**config.mk**
```make
export PLATFORM = ihp-sg13g2
export DESIGN_NAME = opb_register_ppc2simulink_hs
export DESIGN_NICKNAME = d
export VERILOG_FILES = /design/src/rtl/opb_register_ppc2simulink_hs.sv
export SDC_FILE = /design/constraint.sdc
export NUM_CORES = 1
export LEC_CHECK = 0
export ABC_AREA = 1
export BUFFER_PORTS_ARGS = -buffer_cell sg13g2_buf_2
export CORE_ASPECT_RATIO = 0.8
export CORE_MARGIN = 25
export CORE_UTILIZATION = 40
export CTS_CLUSTER_SIZE = 4
export DETAILED_ROUTE_END_ITERATION = 8
export GPL_ROUTABILITY_DRIVEN = 0
export GPL_TIMING_DRIVEN = 1
export HOLD_SLACK_MARGIN = 0.02
export PLACE_DENSITY = 0.71
export SKIP_LAST_GASP = 1
export SLEW_MARGIN = 20
export SYNTH_ARGS = -nofsm -noshare
export SYNTH_HDL_FRONTEND = slang
export SYNTH_SLANG_ARGS = --single-unit
```
**constraint.sdc**
```tcl
create_clock -name OPB_Clk -period 1.92 [get_ports OPB_Clk]
set_clock_uncertainty 0.05 [all_clocks]
set_input_delay 0.384 -clock OPB_Clk [delete_from_list [all_inputs] [get_ports OPB_Clk]]
set_output_delay 0.384 -clock OPB_Clk [all_outputs]
set_load 0.005 [all_outputs]
```
**src/rtl/opb_register_ppc2simulink_hs.sv**
```systemverilog
// OPB slave register, PPC -> fabric direction: a 32-bit data word handed to user
// logic with a valid/ack handshake, plus a read-only pending/overrun status word.

module opb_ppc2sl_byte_lane #(
    parameter logic [7:0] INIT = 8'h00
) (
    input  logic       clk,
    input  logic       rst,
    input  logic       we,
    input  logic [7:0] din,
    output logic [7:0] dout
);
    always_ff @(posedge clk) begin
        if (rst)     dout <= INIT;
        else if (we) dout <= din;
    end
endmodule

module opb_register_ppc2simulink_hs #(
    parameter logic [31:0] C_BASEADDR   = 32'h01004700,
    parameter logic [31:0] C_HIGHADDR   = 32'h010047FF,
    parameter int          C_OPB_AWIDTH = 32,
    parameter int          C_OPB_DWIDTH = 32,
    parameter              C_FAMILY     = "virtex5",
    parameter logic [31:0] C_INIT       = 32'h00000000
) (
    input  logic                      OPB_Clk,
    input  logic                      OPB_Rst,
    output logic [0:C_OPB_DWIDTH-1]   Sl_DBus,
    output logic                      Sl_errAck,
    output logic                      Sl_retry,
    output logic                      Sl_toutSup,
    output logic                      Sl_xferAck,
    input  logic [0:C_OPB_AWIDTH-1]   OPB_ABus,
    input  logic [0:C_OPB_DWIDTH/8-1] OPB_BE,
    input  logic [0:C_OPB_DWIDTH-1]   OPB_DBus,
    input  logic                      OPB_RNW,
    input  logic                      OPB_select,
    input  logic                      OPB_seqAddr,
    output logic [C_OPB_DWIDTH-1:0]   user_data_out,
    output logic                      user_data_valid,
    input  logic                      user_ack
);
    localparam int NUM_LANES = C_OPB_DWIDTH / 8;

    typedef enum logic [1:0] {S_IDLE, S_ACK, S_HOLD} state_t;

    typedef struct packed {
        logic                    rnw;
        logic                    status_sel;
        logic [NUM_LANES-1:0]    be;
        logic [C_OPB_DWIDTH-1:0] wdata;
    } opb_req_t;

    state_t                  state, state_d;
    opb_req_t                req_q, req_d;
    logic                    hit;
    logic [C_OPB_AWIDTH-1:0] abus;
    logic [C_OPB_DWIDTH-1:0] data_q;
    logic [C_OPB_DWIDTH-1:0] rd_word;
    logic                    pending;
    logic [15:0]             overrun;
    logic                    in_ack, data_wr, status_wr, user_taken;
    logic                    unused_inputs;

    assign unused_inputs = OPB_seqAddr;

    assign Sl_errAck  = 1'b0;
    assign Sl_retry   = 1'b0;
    assign Sl_toutSup = 1'b0;

    assign abus = OPB_ABus;
    assign hit  = OPB_select && (abus >= C_BASEADDR) && (abus <= C_HIGHADDR);

    // Request is latched on the hit edge; the ACK cycle works from this copy.
    always_comb begin
        req_d            = req_q;
        req_d.rnw        = OPB_RNW;
        req_d.status_sel = OPB_ABus[C_OPB_AWIDTH-3];
        req_d.wdata      = OPB_DBus;
        for (int i = 0; i < NUM_LANES; i++) req_d.be[i] = OPB_BE[i];
    end

    always_ff @(posedge OPB_Clk) begin
        if (OPB_Rst)                      req_q <= '0;
        else if (state == S_IDLE && hit)  req_q <= req_d;
    end

    always_ff @(posedge OPB_Clk) begin
        if (OPB_Rst) state <= S_IDLE;
        else         state <= state_d;
    end

    // HOLD gives the master a cycle to drop select so it is not acked twice.
    always_comb begin
        state_d = state;
        case (state)
            S_IDLE:  if (hit) state_d = S_ACK;
            S_ACK:   state_d = S_HOLD;
            S_HOLD:  state_d = S_IDLE;
            default: state_d = S_IDLE;
        endcase
    end

    assign in_ack     = (state == S_ACK);
    assign Sl_xferAck = in_ack;
    assign data_wr    = in_ack && !req_q.rnw && !req_q.status_sel && (|req_q.be);
    assign status_wr  = in_ack && !req_q.rnw &&  req_q.status_sel;
    assign user_taken = user_ack && pending;

    // OPB bit 0 is the MSB: overrun lands in OPB bits 0:15, pending in bit 31.
    assign rd_word = req_q.status_sel ? {overrun, {(C_OPB_DWIDTH-17){1'b0}}, pending} : data_q;
    assign Sl_DBus = (in_ack && req_q.rnw) ? rd_word : '0;

    for (genvar i = 0; i < NUM_LANES; i++) begin : g_lane
        opb_ppc2sl_byte_lane #(
            .INIT (C_INIT[C_OPB_DWIDTH-1-8*i -: 8])
        ) u_lane (
            .clk  (OPB_Clk),
            .rst  (OPB_Rst),
            .we   (data_wr && req_q.be[i]),
            .din  (req_q.wdata[C_OPB_DWIDTH-1-8*i -: 8]),
            .dout (data_q[C_OPB_DWIDTH-1-8*i -: 8])
        );
    end

    // A write landing on the same edge as user_ack wins and is not an overrun.
    always_ff @(posedge OPB_Clk) begin
        if (OPB_Rst) begin
            pending <= 1'b0;
            overrun <= 16'h0000;
        end else begin
            if (data_wr)         pending <= 1'b1;
            else if (user_taken) pending <= 1'b0;

            if (status_wr)
                overrun <= 16'h0000;
            else if (data_wr && pending && !user_taken && overrun != 16'hFFFF)
                overrun <= overrun + 16'd1;
        end
    end

    assign user_data_out   = data_q;
    assign user_data_valid = pending;
endmodule
```
==> results of run 1 <==
## how the worst min path moves through the flow
stage,start,endpoint,cells after the start
2_1_floorplan,req_q[0],req_q[0],2
3_3_place_gp,req_q[6],req_q[6],2
3_5_place_dp,req_q[10],req_q[10],2
4_1_cts,OPB_Rst,user_data_valid,2
5_1_grt,OPB_Rst,user_data_valid,2
6_report,OPB_Rst,user_data_valid,2
## critical path, delay by kind of cell (launching register included)
family / cells / cell delay, ns
buffers and inverters: 4 / 0.61
and+or+nand+nor: 1 / 0.08
DFF: 1 / 0.23
AOI/OAI and AO/OA: 1 / 0.13
## Yosys cell counts, drive strengths merged
cell,number
nor4,6
o21ai,70
nor3,8
nand2,68
buf,37
and3,1
a21oi,99
nand3,15
tiehi,1
nor2,30
xnor2,3
nand2b,2
nand4,2
and2,1
nor2b,9
tielo,1
inv,91
and4,1
dfrbpq,89
## through the flow
stage / hold slack, ns / cells / instance area (µm²)
finish: 0.189 / 795 / 10700
global route: 0.151 / 795 / 10700
CTS: 0.185 / 792 / 10700
detailed placement: 0.231 / 768 / 9890
global placement: 0.226 / 768 / 9890
floorplan: 0.218 / 624 / 8670
## cell families (layout without fill, tap and decap cells)
| group | after synthesis | after routing | synth area share [%] |
|---|---|---|---|
| AND/OR/NAND/NOR | 143 | 143 | 15.2 |
| AO/OA/AOI/OAI | 169 | 169 | 19.2 |
| XOR/XNOR | 3 | 3 | 0.543 |
| flip-flops | 89 | 89 | 54.4 |
| other | 2 | 92 | 0.181 |
| buffers and inverters | 128 | 299 | 10.5 |
## registers in the layout (all words and copies together) (netlist names)
name and cells:
req_q 38, g_lane.u_lane.dout 32, overrun 16, state 2, user_data_valid 1
## layer usage
layer | vias to the layer above | track usage [%] | wire length [µm]
Metal1 | 2209 | - | -
Metal2 | 1735 | 17.5 | 10200
Metal3 | 53 | 10.1 | 7770
Metal4 | 0 | 0.0480 | 388
Metal5 | - | 0 | 0
## repair_timing
| item | CTS | global route |
|---|---|---|
| hold buffers | 0 | 0 |
| endpoints found under the hold margin | 0 | 0 |
| gates resized for setup | 0 | 1 |
| setup buffers | 0 | 3 |
| setup endpoints to repair | 0 | 9 |
## cell type report
cell class                      count  area [µm²]  area share [%]
Sequential cell                    89        4360            40.7
Inverter                           91         497            4.64
Multi-Input combinational cell    315        2810            26.2
Clock buffer                       17         749            7.00
Tie cell                           92         668            6.23
Timing Repair Buffer              184        1590            14.9
Clock inverter                      7        38.1           0.356
## power by group
group          internal, W  total (W)    switching [W]
sequential         0.00251    0.00251  0.0000000000231
combinational    0.0000481   0.000115        0.0000670
clock              0.00126    0.00183         0.000575
total              0.00381    0.00446         0.000642
==> flow_summary.json, run 1 <==
{
  "critical_path.reg2reg.startpoint": "overrun[0]",
  "reg2reg_setup_slack_ns": 0.27,
  "dp.final_hpwl_mm": 15.2,
  "grt_pass1_wl_mm": 28.0,
  "final_min_period_over_clock_period_pct": 91.9,
  "fanout_violations": 1,
  "critPathRequiredTime_ns": 1.49,
  "cp_slowest_cell": "sg13g2_dfrbpq_1",
  "failed_checks": "max-fanout violations",
  "timing.reg2reg.worst_path_depth": 9,
  "crit_path_cell_trace": "inv_1 -> buf_1 -> buf_1 -> nand2_1 -> a21oi_1 -> buf_2",
  "max-clock-path-buffers": 2,
  "synth_seq_cells": 89,
  "syn_area_mm2": 0.00802,
  "overflow": 0,
  "slew_headroom_pct": 87.8,
  "final_antenna_net_count": 0,
  "synthCells": 534,
  "path_class": "reg2out",
  "worst_slew_pin_slew_ns": 0.305,
  "fin_crit_period_ns": 1.76,
  "cp_data_arrival_time_ns": 1.33,
  "antenna-diode-count": 0,
  "grt_usage_pct": 6.73,
  "die_width_um": 208,
  "finalNetCount": 864,
  "hold_class": "in2reg",
  "fraction_of_layout_cells_with_a_size_suffix_above_1_pct": 21.8,
  "worst_setup_end_kind": "output pin",
  "numClockSinks": 89,
  "cts.clk_slew.worst_paths_ns": 0.03,
  "drt-wirelength-per-cell_um": 23.1,
  "start_util_pct": 40.8,
  "starting_drc_count_in_detailed_routing": 180,
  "floorplan.core_area_mm2": 0.0196,
  "htreeDepth": 4,
  "cts_tree": "done",
  "clk_latency_ns": 0.30,
  "cts_made_buffers": 17,
  "setup_ws_ns": 0.156,
  "final-hold-violation-count": 0,
  "tapCellCount": 0,
  "most_common_cell_after_layout_fill_and_taps_aside": "sg13g2_buf_2",
  "critical_path.reg2reg.endpoint": "overrun[1]",
  "peak_supply_drop_mv": 19.4,
  "viasPerCell": 5.03,
  "maxSlewViolCount": 0,
  "crit_path_max_incr_delay_ns": 0.23,
  "grt_pass1_vias": 4082,
  "final_cell_mix": "sg13g2_buf_2, sg13g2_a21oi_1, sg13g2_inv_1",
  "die-height_um": 177,
  "outcome": "finished, violations left",
  "post_synth_main_area_contributors": "sg13g2_dfrbpq_1, sg13g2_a21oi_1, sg13g2_o21ai_1, sg13g2_inv_1, sg13g2_nand2_1",
  "vias_after_detailed_routing": 3997,
  "p_leak_nw": 608,
  "nFillCells": 1145,
  "yosys_warnings": 1,
  "crit_path_max_fanout": 8,
  "synth_sequential_area_ratio_pct": 54.4,
  "cts-root-buf": "sg13g2_buf_8",
  "grt_start_max_net_pins": 17,
  "grt_antenna_before_repair": 0,
  "place.port_buffers": 131,
  "place_worst_setup_slack_ns": 0.180,
  "netlist.area_leader.share_pct": 54.4,
  "floorplan.die_area_mm2": 0.0368,
  "final_core_util_pct": 54.5,
  "ys_types": 28,
  "critical-path-top-cell-by-count": "sg13g2_buf_1",
  "io_count": 143,
  "rsz0062_at_grt": "no",
  "setup.worst_path.start_class": "flop",
  "totalWireLength_mm": 18.4,
  "drt_pass1_iterations": 4,
  "cp-startpoint": "req_q[36]",
  "cap_viol_max_count": 0,
  "pwr_density_cell_mw_per_mm2": 416,
  "totalPowerFinal_w": 0.00446,
  "area.growth.synth_to_final_pct": 33.6,
  "placementRows": 33,
  "synthDominantAreaCellType": "sg13g2_dfrbpq_1",
  "setup_tns_ns": 0,
  "setup_violations": 0,
  "worst_setup_path_endpoint": "Sl_DBus[8]",
  "max_freq_mhz": 567,
  "drc": 0,
  "synthesis.area_per_instance_um2": 15.0
}
No activity file was read; power rests on OpenSTA's default activity.
==> run 2, diff against run 1 <==
==> constraint.sdc (replaced) <==
create_clock -name OPB_Clk -period 1.92 [get_ports OPB_Clk]
set_clock_uncertainty 0.05 [all_clocks]
set_input_delay 0.384 -clock OPB_Clk [delete_from_list [all_inputs] [get_ports OPB_Clk]]
set_output_delay 0.384 -clock OPB_Clk [all_outputs]
set_load 0.1 [all_outputs]
==> run 2 against run 1 <==
Compared with the run above: the run still ends with max-fanout violations unresolved; die area unchanged; sequential share of layout area decreased by 0.38 points; hold slack improved by 0.020 ns; clock power about the same; largest cell class unchanged; highest routed layer unchanged.
==> flow_summary.json, run 2 (synthesized netlist as in run 1, its figures left out) <==
{
  "fraction_of_layout_cells_with_a_size_suffix_above_1_pct": 23.4,
  "failed_checks": "max-fanout violations",
  "max-clock-path-buffers": 2,
  "reg2reg_setup_slack_ns": 0.31,
  "place.port_buffers": 131,
  "placementRows": 33,
  "floorplan.die_area_mm2": 0.0368,
  "worst_setup_end_kind": "output pin",
  "cap_viol_max_count": 0,
  "drc": 0,
  "final_min_period_over_clock_period_pct": 91.6,
  "cts_made_buffers": 17,
  "final_core_util_pct": 55.0,
  "start_util_pct": 40.8,
  "floorplan.core_area_mm2": 0.0196,
  "cp_data_arrival_time_ns": 1.33,
  "drt_pass1_iterations": 4,
  "fanout_violations": 1,
  "cts_tree": "done",
  "whs_endpoint": "user_data_valid",
  "finalNetCount": 867,
  "die_width_um": 208,
  "tapCellCount": 0,
  "cts.clk_slew.worst_paths_ns": 0.03,
  "critical_path.reg2reg.startpoint": "overrun[1]",
  "die-height_um": 177,
  "crit_path_max_fanout": 8,
  "worst_slew_pin_slew_ns": 0.318,
  "max_freq_mhz": 568,
  "largest_register": "req_q",
  "grt_pass1_wl_mm": 27.6,
  "io_count": 143,
  "starting_drc_count_in_detailed_routing": 113,
  "fin_crit_period_ns": 1.76,
  "clk_latency_ns": 0.29,
  "vias_after_detailed_routing": 3966,
  "grt_pass1_vias": 4126,
  "metal4_usage_pct": 0,
  "setup_violations": 0,
  "grt_start_max_net_pins": 17,
  "setup_ws_ns": 0.161,
  "critPathRequiredTime_ns": 1.49,
  "viasPerCell": 4.97,
  "path_class": "reg2out",
  "grt_antenna_before_repair": 0,
  "outcome": "finished, violations left",
  "numClockSinks": 89,
  "largest_reg_flops": 38,
  "pwr_density_cell_mw_per_mm2": 413,
  "rsz0062_at_grt": "no",
  "grt_usage_pct": 6.66,
  "peak_supply_drop_mv": 7.18,
  "top_usage_layer": "Metal2",
  "hold-path-cell-count": 2,
  "final_antenna_net_count": 0,
  "antenna-diode-count": 0,
  "final-hold-violation-count": 0,
  "htreeDepth": 4,
  "registers_with_the_highest_flip_flop_counts": "req_q x38, g_lane.u_lane.dout x32, overrun x16",
  "slew_headroom_pct": 87.3,
  "critical_path.reg2reg.endpoint": "overrun[1]",
  "area.growth.synth_to_final_pct": 34.9,
  "timing.reg2reg.worst_path_depth": 9,
  "final_cell_mix": "sg13g2_buf_2, sg13g2_a21oi_1, sg13g2_inv_1",
  "hold_class": "in2reg",
  "p_leak_nw": 609,
  "setup.worst_path.start_class": "flop",
  "cts-root-buf": "sg13g2_buf_8",
  "totalWireLength_mm": 18.0,
  "place_worst_setup_slack_ns": 0.227,
  "holdBufCountCts": 0,
  "drt-wirelength-per-cell_um": 22.6,
  "overflow": 0,
  "holdCritStartpoint": "OPB_Rst",
  "most_common_cell_after_layout_fill_and_taps_aside": "sg13g2_buf_2",
  "nFillCells": 1118,
  "maxSlewViolCount": 0,
  "grt_use_metal3_pct": 10.6,
  "dp.final_hpwl_mm": 15.2,
  "globalRoutemetal2Util_pct": 16.7
}
## run 2: cell types whose count changed in the layout (fill, tap and decap cells not counted)
cell	before	now
sg13g2_buf_1	48	46
sg13g2_buf_2	134	132
sg13g2_nor2_1	26	18
sg13g2_inv_1	97	96
sg13g2_nor2_2	4	12
sg13g2_buf_4	2	9
sg13g2_inv_2	1	2
## run 2: worst max-delay path by stage
stage	startpoint	end
3_5_place_dp	req_q[36]	Sl_DBus[23]
5_1_grt	req_q[36]	Sl_DBus[8]
2_1_floorplan	state[0]	Sl_DBus[10]
6_report	req_q[36]	Sl_DBus[8]
3_3_place_gp	req_q[36]	Sl_DBus[23]
4_1_cts	req_q[36]	Sl_DBus[9]
## run 2: per-stage QoR
stage	total power (W)	std cells	cell area, µm²	setup TNS (ns)	hold WS, ns
final	0.00447	798	10800	0	0.209
after global routing	0.00459	798	10800	0	0.192
after CTS	0.00450	798	10800	0	0.182
after detailed placement	0.00265	772	9950	0	0.233
after global placement	0.00265	772	9950	0	0.226
after floorplan	0.00260	624	8700	-3.08	0.218
## run 2: critical path: stages (launching register included)
cell             delay (ns)
sg13g2_dfrbpq_1        0.24
sg13g2_inv_2           0.12
sg13g2_buf_1           0.16
sg13g2_buf_2           0.16
sg13g2_nand2_1         0.07
sg13g2_a21oi_1         0.10
sg13g2_buf_4           0.20
## run 2: what timing repair did
action                                  CTS  global route
resized for setup                         2             9
endpoints found under the setup margin   21            14
setup buffers                             2             0
pin swaps                                 1             0
## run 2: where the power goes
part | switching, W | total, W | internal [W]
clock | 0.000574 | 0.00183 | 0.00126
sequential | 0.0000000000243 | 0.00251 | 0.00251
combinational | 0.0000778 | 0.000127 | 0.0000489
## run 2: area by class of cell
cell class	count	area, µm²	area share [%]
sequential	89	4360	40.3
multi-input combinational	315	2830	26.2
timing repair buffer	187	1660	15.4
clock buffer	17	749	6.93
tie	92	668	6.18
inverter	91	499	4.62
clock inverter	7	38.1	0.352
## run 2: per-layer routing
metal,vias up,wire length (µm)
Metal5,-,0
Metal4,0,152
Metal3,39,8010
Metal2,1706,9870
Metal1,2221,-
==> run 3, diff against run 2 <==
--- a/config.mk
+++ b/config.mk
@@ -5,7 +5,6 @@
 export SDC_FILE = /design/constraint.sdc
 export NUM_CORES = 1
 export LEC_CHECK = 0
-export ABC_AREA = 1
 export BUFFER_PORTS_ARGS = -buffer_cell sg13g2_buf_2
 export CORE_ASPECT_RATIO = 0.8
 export CORE_MARGIN = 25
==> run 3 against run 2 <==
Compared with the run above: global-route usage increased by 0.21 points; die area rose by 1.0%; critical path depth grew 1; critical endpoint is now Sl_DBus[20]; clock power about the same; via count increased by 2.3%; final cell count down 3.4%; the flow still finishes with violations (max-fanout violations).
==> flow_summary.json, run 3 <==
{
  "outcome": "finished, violations left",
  "failed_checks": "max-fanout violations",
  "htreeDepth": 4,
  "synthesis.area_per_instance_um2": 15.7,
  "setup_violations": 0,
  "synth.most_common_cell": "sg13g2_a21oi_1",
  "setup.worst_path.start_class": "flop",
  "max-clock-path-buffers": 2,
  "antenna-diode-count": 0,
  "yosys_warnings": 1,
  "syn_area_mm2": 0.00812,
  "ys_types": 29,
  "starting_drc_count_in_detailed_routing": 245,
  "cp-startpoint": "state[1]",
  "area.growth.synth_to_final_pct": 35.0,
  "cts_tree": "done",
  "maxSlewViolCount": 0,
  "synthCells": 519,
  "holdCritStartpoint": "OPB_DBus[24]",
  "io_count": 143,
  "final_cell_area_mm2": 0.0110,
  "drt-wirelength-per-cell_um": 24.6,
  "stdcell_count": 771,
  "cp_num_buf_inv": 3,
  "synthDominantAreaCellType": "sg13g2_dfrbpq_1",
  "die-height_um": 177,
  "pwr_density_cell_mw_per_mm2": 406,
  "viasPerCell": 5.26,
  "crit_path_max_incr_delay_ns": 0.21,
  "final_core_util_pct": 55.4,
  "postSynth.topFlopCell": "sg13g2_dfrbpq_1",
  "overflow": 0,
  "crit_path_max_fanout": 8,
  "timing.critical_path.max_delay_family": "simple AND/OR/NAND/NOR gates",
  "dpl.cell_count": 747,
  "registers_with_the_highest_flip_flop_counts": "req_q x38, g_lane.u_lane.dout x32, overrun x16",
  "start_util_pct": 41.0,
  "most_common_cell_after_layout_fill_and_taps_aside": "sg13g2_buf_2",
  "floorplan.core_area_mm2": 0.0198,
  "critical_path.reg2reg.startpoint": "state[0]",
  "place.port_buffers": 131,
  "final_cell_mix": "sg13g2_buf_2, sg13g2_a21oi_1, sg13g2_dfrbpq_1, sg13g2_tiehi, sg13g2_nand2_1",
  "numClockSinks": 89,
  "clk_latency_ns": 0.29,
  "cap_viol_max_count": 0,
  "synth_seq_cells": 89,
  "worst_slew_pin_slew_ns": 0.397,
  "critPathRequiredTime_ns": 1.49,
  "largest_reg_flops": 38,
  "fanout_violations": 1,
  "fraction_of_layout_cells_with_a_size_suffix_above_1_pct": 21.9,
  "peak_supply_drop_mv": 6.64,
  "crit_path_cell_trace": "nand2b_2 -> inv_1 -> nand2_1 -> nor2_1 -> buf_2 -> and2_2 -> buf_2",
  "tapCellCount": 0,
  "cts_made_buffers": 17,
  "cp_data_arrival_time_ns": 1.38,
  "final_antenna_net_count": 0,
  "fin_crit_period_ns": 1.81,
  "slew_headroom_pct": 84.2,
  "rsz0062_at_grt": "yes",
  "cts-root-buf": "sg13g2_buf_8",
  "dp.final_hpwl_mm": 15.3,
  "vias_after_detailed_routing": 4057,
  "critical-path-top-cell-by-count": "sg13g2_buf_2",
  "max_freq_mhz": 551,
  "path_class": "reg2out",
  "synth.cells.most_frequent": "sg13g2_a21oi_1, sg13g2_dfrbpq_1, sg13g2_nand2_1",
  "synth_sequential_area_ratio_pct": 53.7,
  "post_synth_main_area_contributors": "sg13g2_dfrbpq_1, sg13g2_a21oi_1, sg13g2_nand2_1, sg13g2_nand2b_1, sg13g2_nand3_1",
  "netlist.area_leader.share_pct": 53.7,
  "finalNetCount": 840,
  "drc": 0,
  "grt_start_max_net_pins": 17,
  "cp_slowest_cell": "sg13g2_buf_2",
  "floorplan.die_area_mm2": 0.0372,
  "nFillCells": 1107,
  "postPlaceCellArea_mm2": 0.0101,
  "final-hold-violation-count": 0,
  "p_leak_nw": 614,
  "grt_usage_pct": 6.87,
  "placementRows": 33,
  "drt_pass1_iterations": 4,
  "largest_register": "req_q",
  "grt_pass1_wl_mm": 29.3,
  "die_width_um": 209,
  "totalWireLength_mm": 19.0,
  "grt_pass1_vias": 4270,
  "worst_setup_end_kind": "output pin",
  "final_min_period_over_clock_period_pct": 94.5,
  "cts.clk_slew.worst_paths_ns": 0.03,
  "grt_antenna_before_repair": 0,
  "hold_class": "in2reg"
}
[run 3: logic make-up after synthesis]
family	Yosys count	share of synthesized area (%)
AND/OR/NAND/NOR	270	28.8
flip-flops	89	53.7
other	2	0.179
buffers and inverters	53	5.02
XOR/XNOR	8	1.43
AO/OA/AOI/OAI	97	10.9
[run 3: timing repair]
item / CTS / global route
setup buffers: 0 / 0
setup endpoints to repair: 0 / 27
hold buffers: 0 / 0
gates resized for setup: 0 / 21
[run 3: worst paths after layout]
kind,cells after the start,endpoint,slack [ns]
min reg2reg,2,g_lane[1].u_lane.dout[1],0.25
min,3,req_q[7],0.21
max reg2reg,8,req_q[18],0.40
max,7,Sl_DBus[20],0.11
[run 3: layout make-up]
type                       count  area (µm²)  area share (%)
multi-input combinational    375        3360            30.6
clock inverter                 7        38.1           0.347
sequential                    89        4360            39.7
clock buffer                  17         749            6.83
inverter                       7        38.1           0.347
timing repair buffer         184        1760            16.0
tie                           92         668            6.09
[run 3: layer usage]
metal / global-route usage, % / wire [µm] / up-vias
Metal4: 0 / 149 / 0
Metal1: - / - / 2203
Metal2: 17.7 / 10600 / 1809
Metal5: 0 / 0 / -
Metal3: 10.7 / 8200 / 45
[run 3: per-stage QoR]
step	setup TNS (ns)	setup WS (ns)	total power (W)	hold slack [ns]
finish	0	0.106	0.00445	0.210
global route	-0.0260	-0.0260	0.00457	0.188
global placement	0	0.152	0.00263	0.235
floorplan	-1.35	-0.135	0.00258	0.220
CTS	0	0.0176	0.00448	0.189
detailed placement	0	0.137	0.00263	0.245
[run 3: tightest hold or removal path, cell delays in order]
cell and delay [ns]:
sg13g2_buf_2 0.06, sg13g2_nand2_1 0.03, sg13g2_a21oi_1 0.05
[run 3: power by group]
group | total [W] | internal (W) | switching, W
clock network | 0.00184 | 0.00126 | 0.000581
logic | 0.000105 | 0.0000408 | 0.0000639
registers | 0.00251 | 0.00251 | 0.0000000000118
total | 0.00445 | 0.00381 | 0.000645
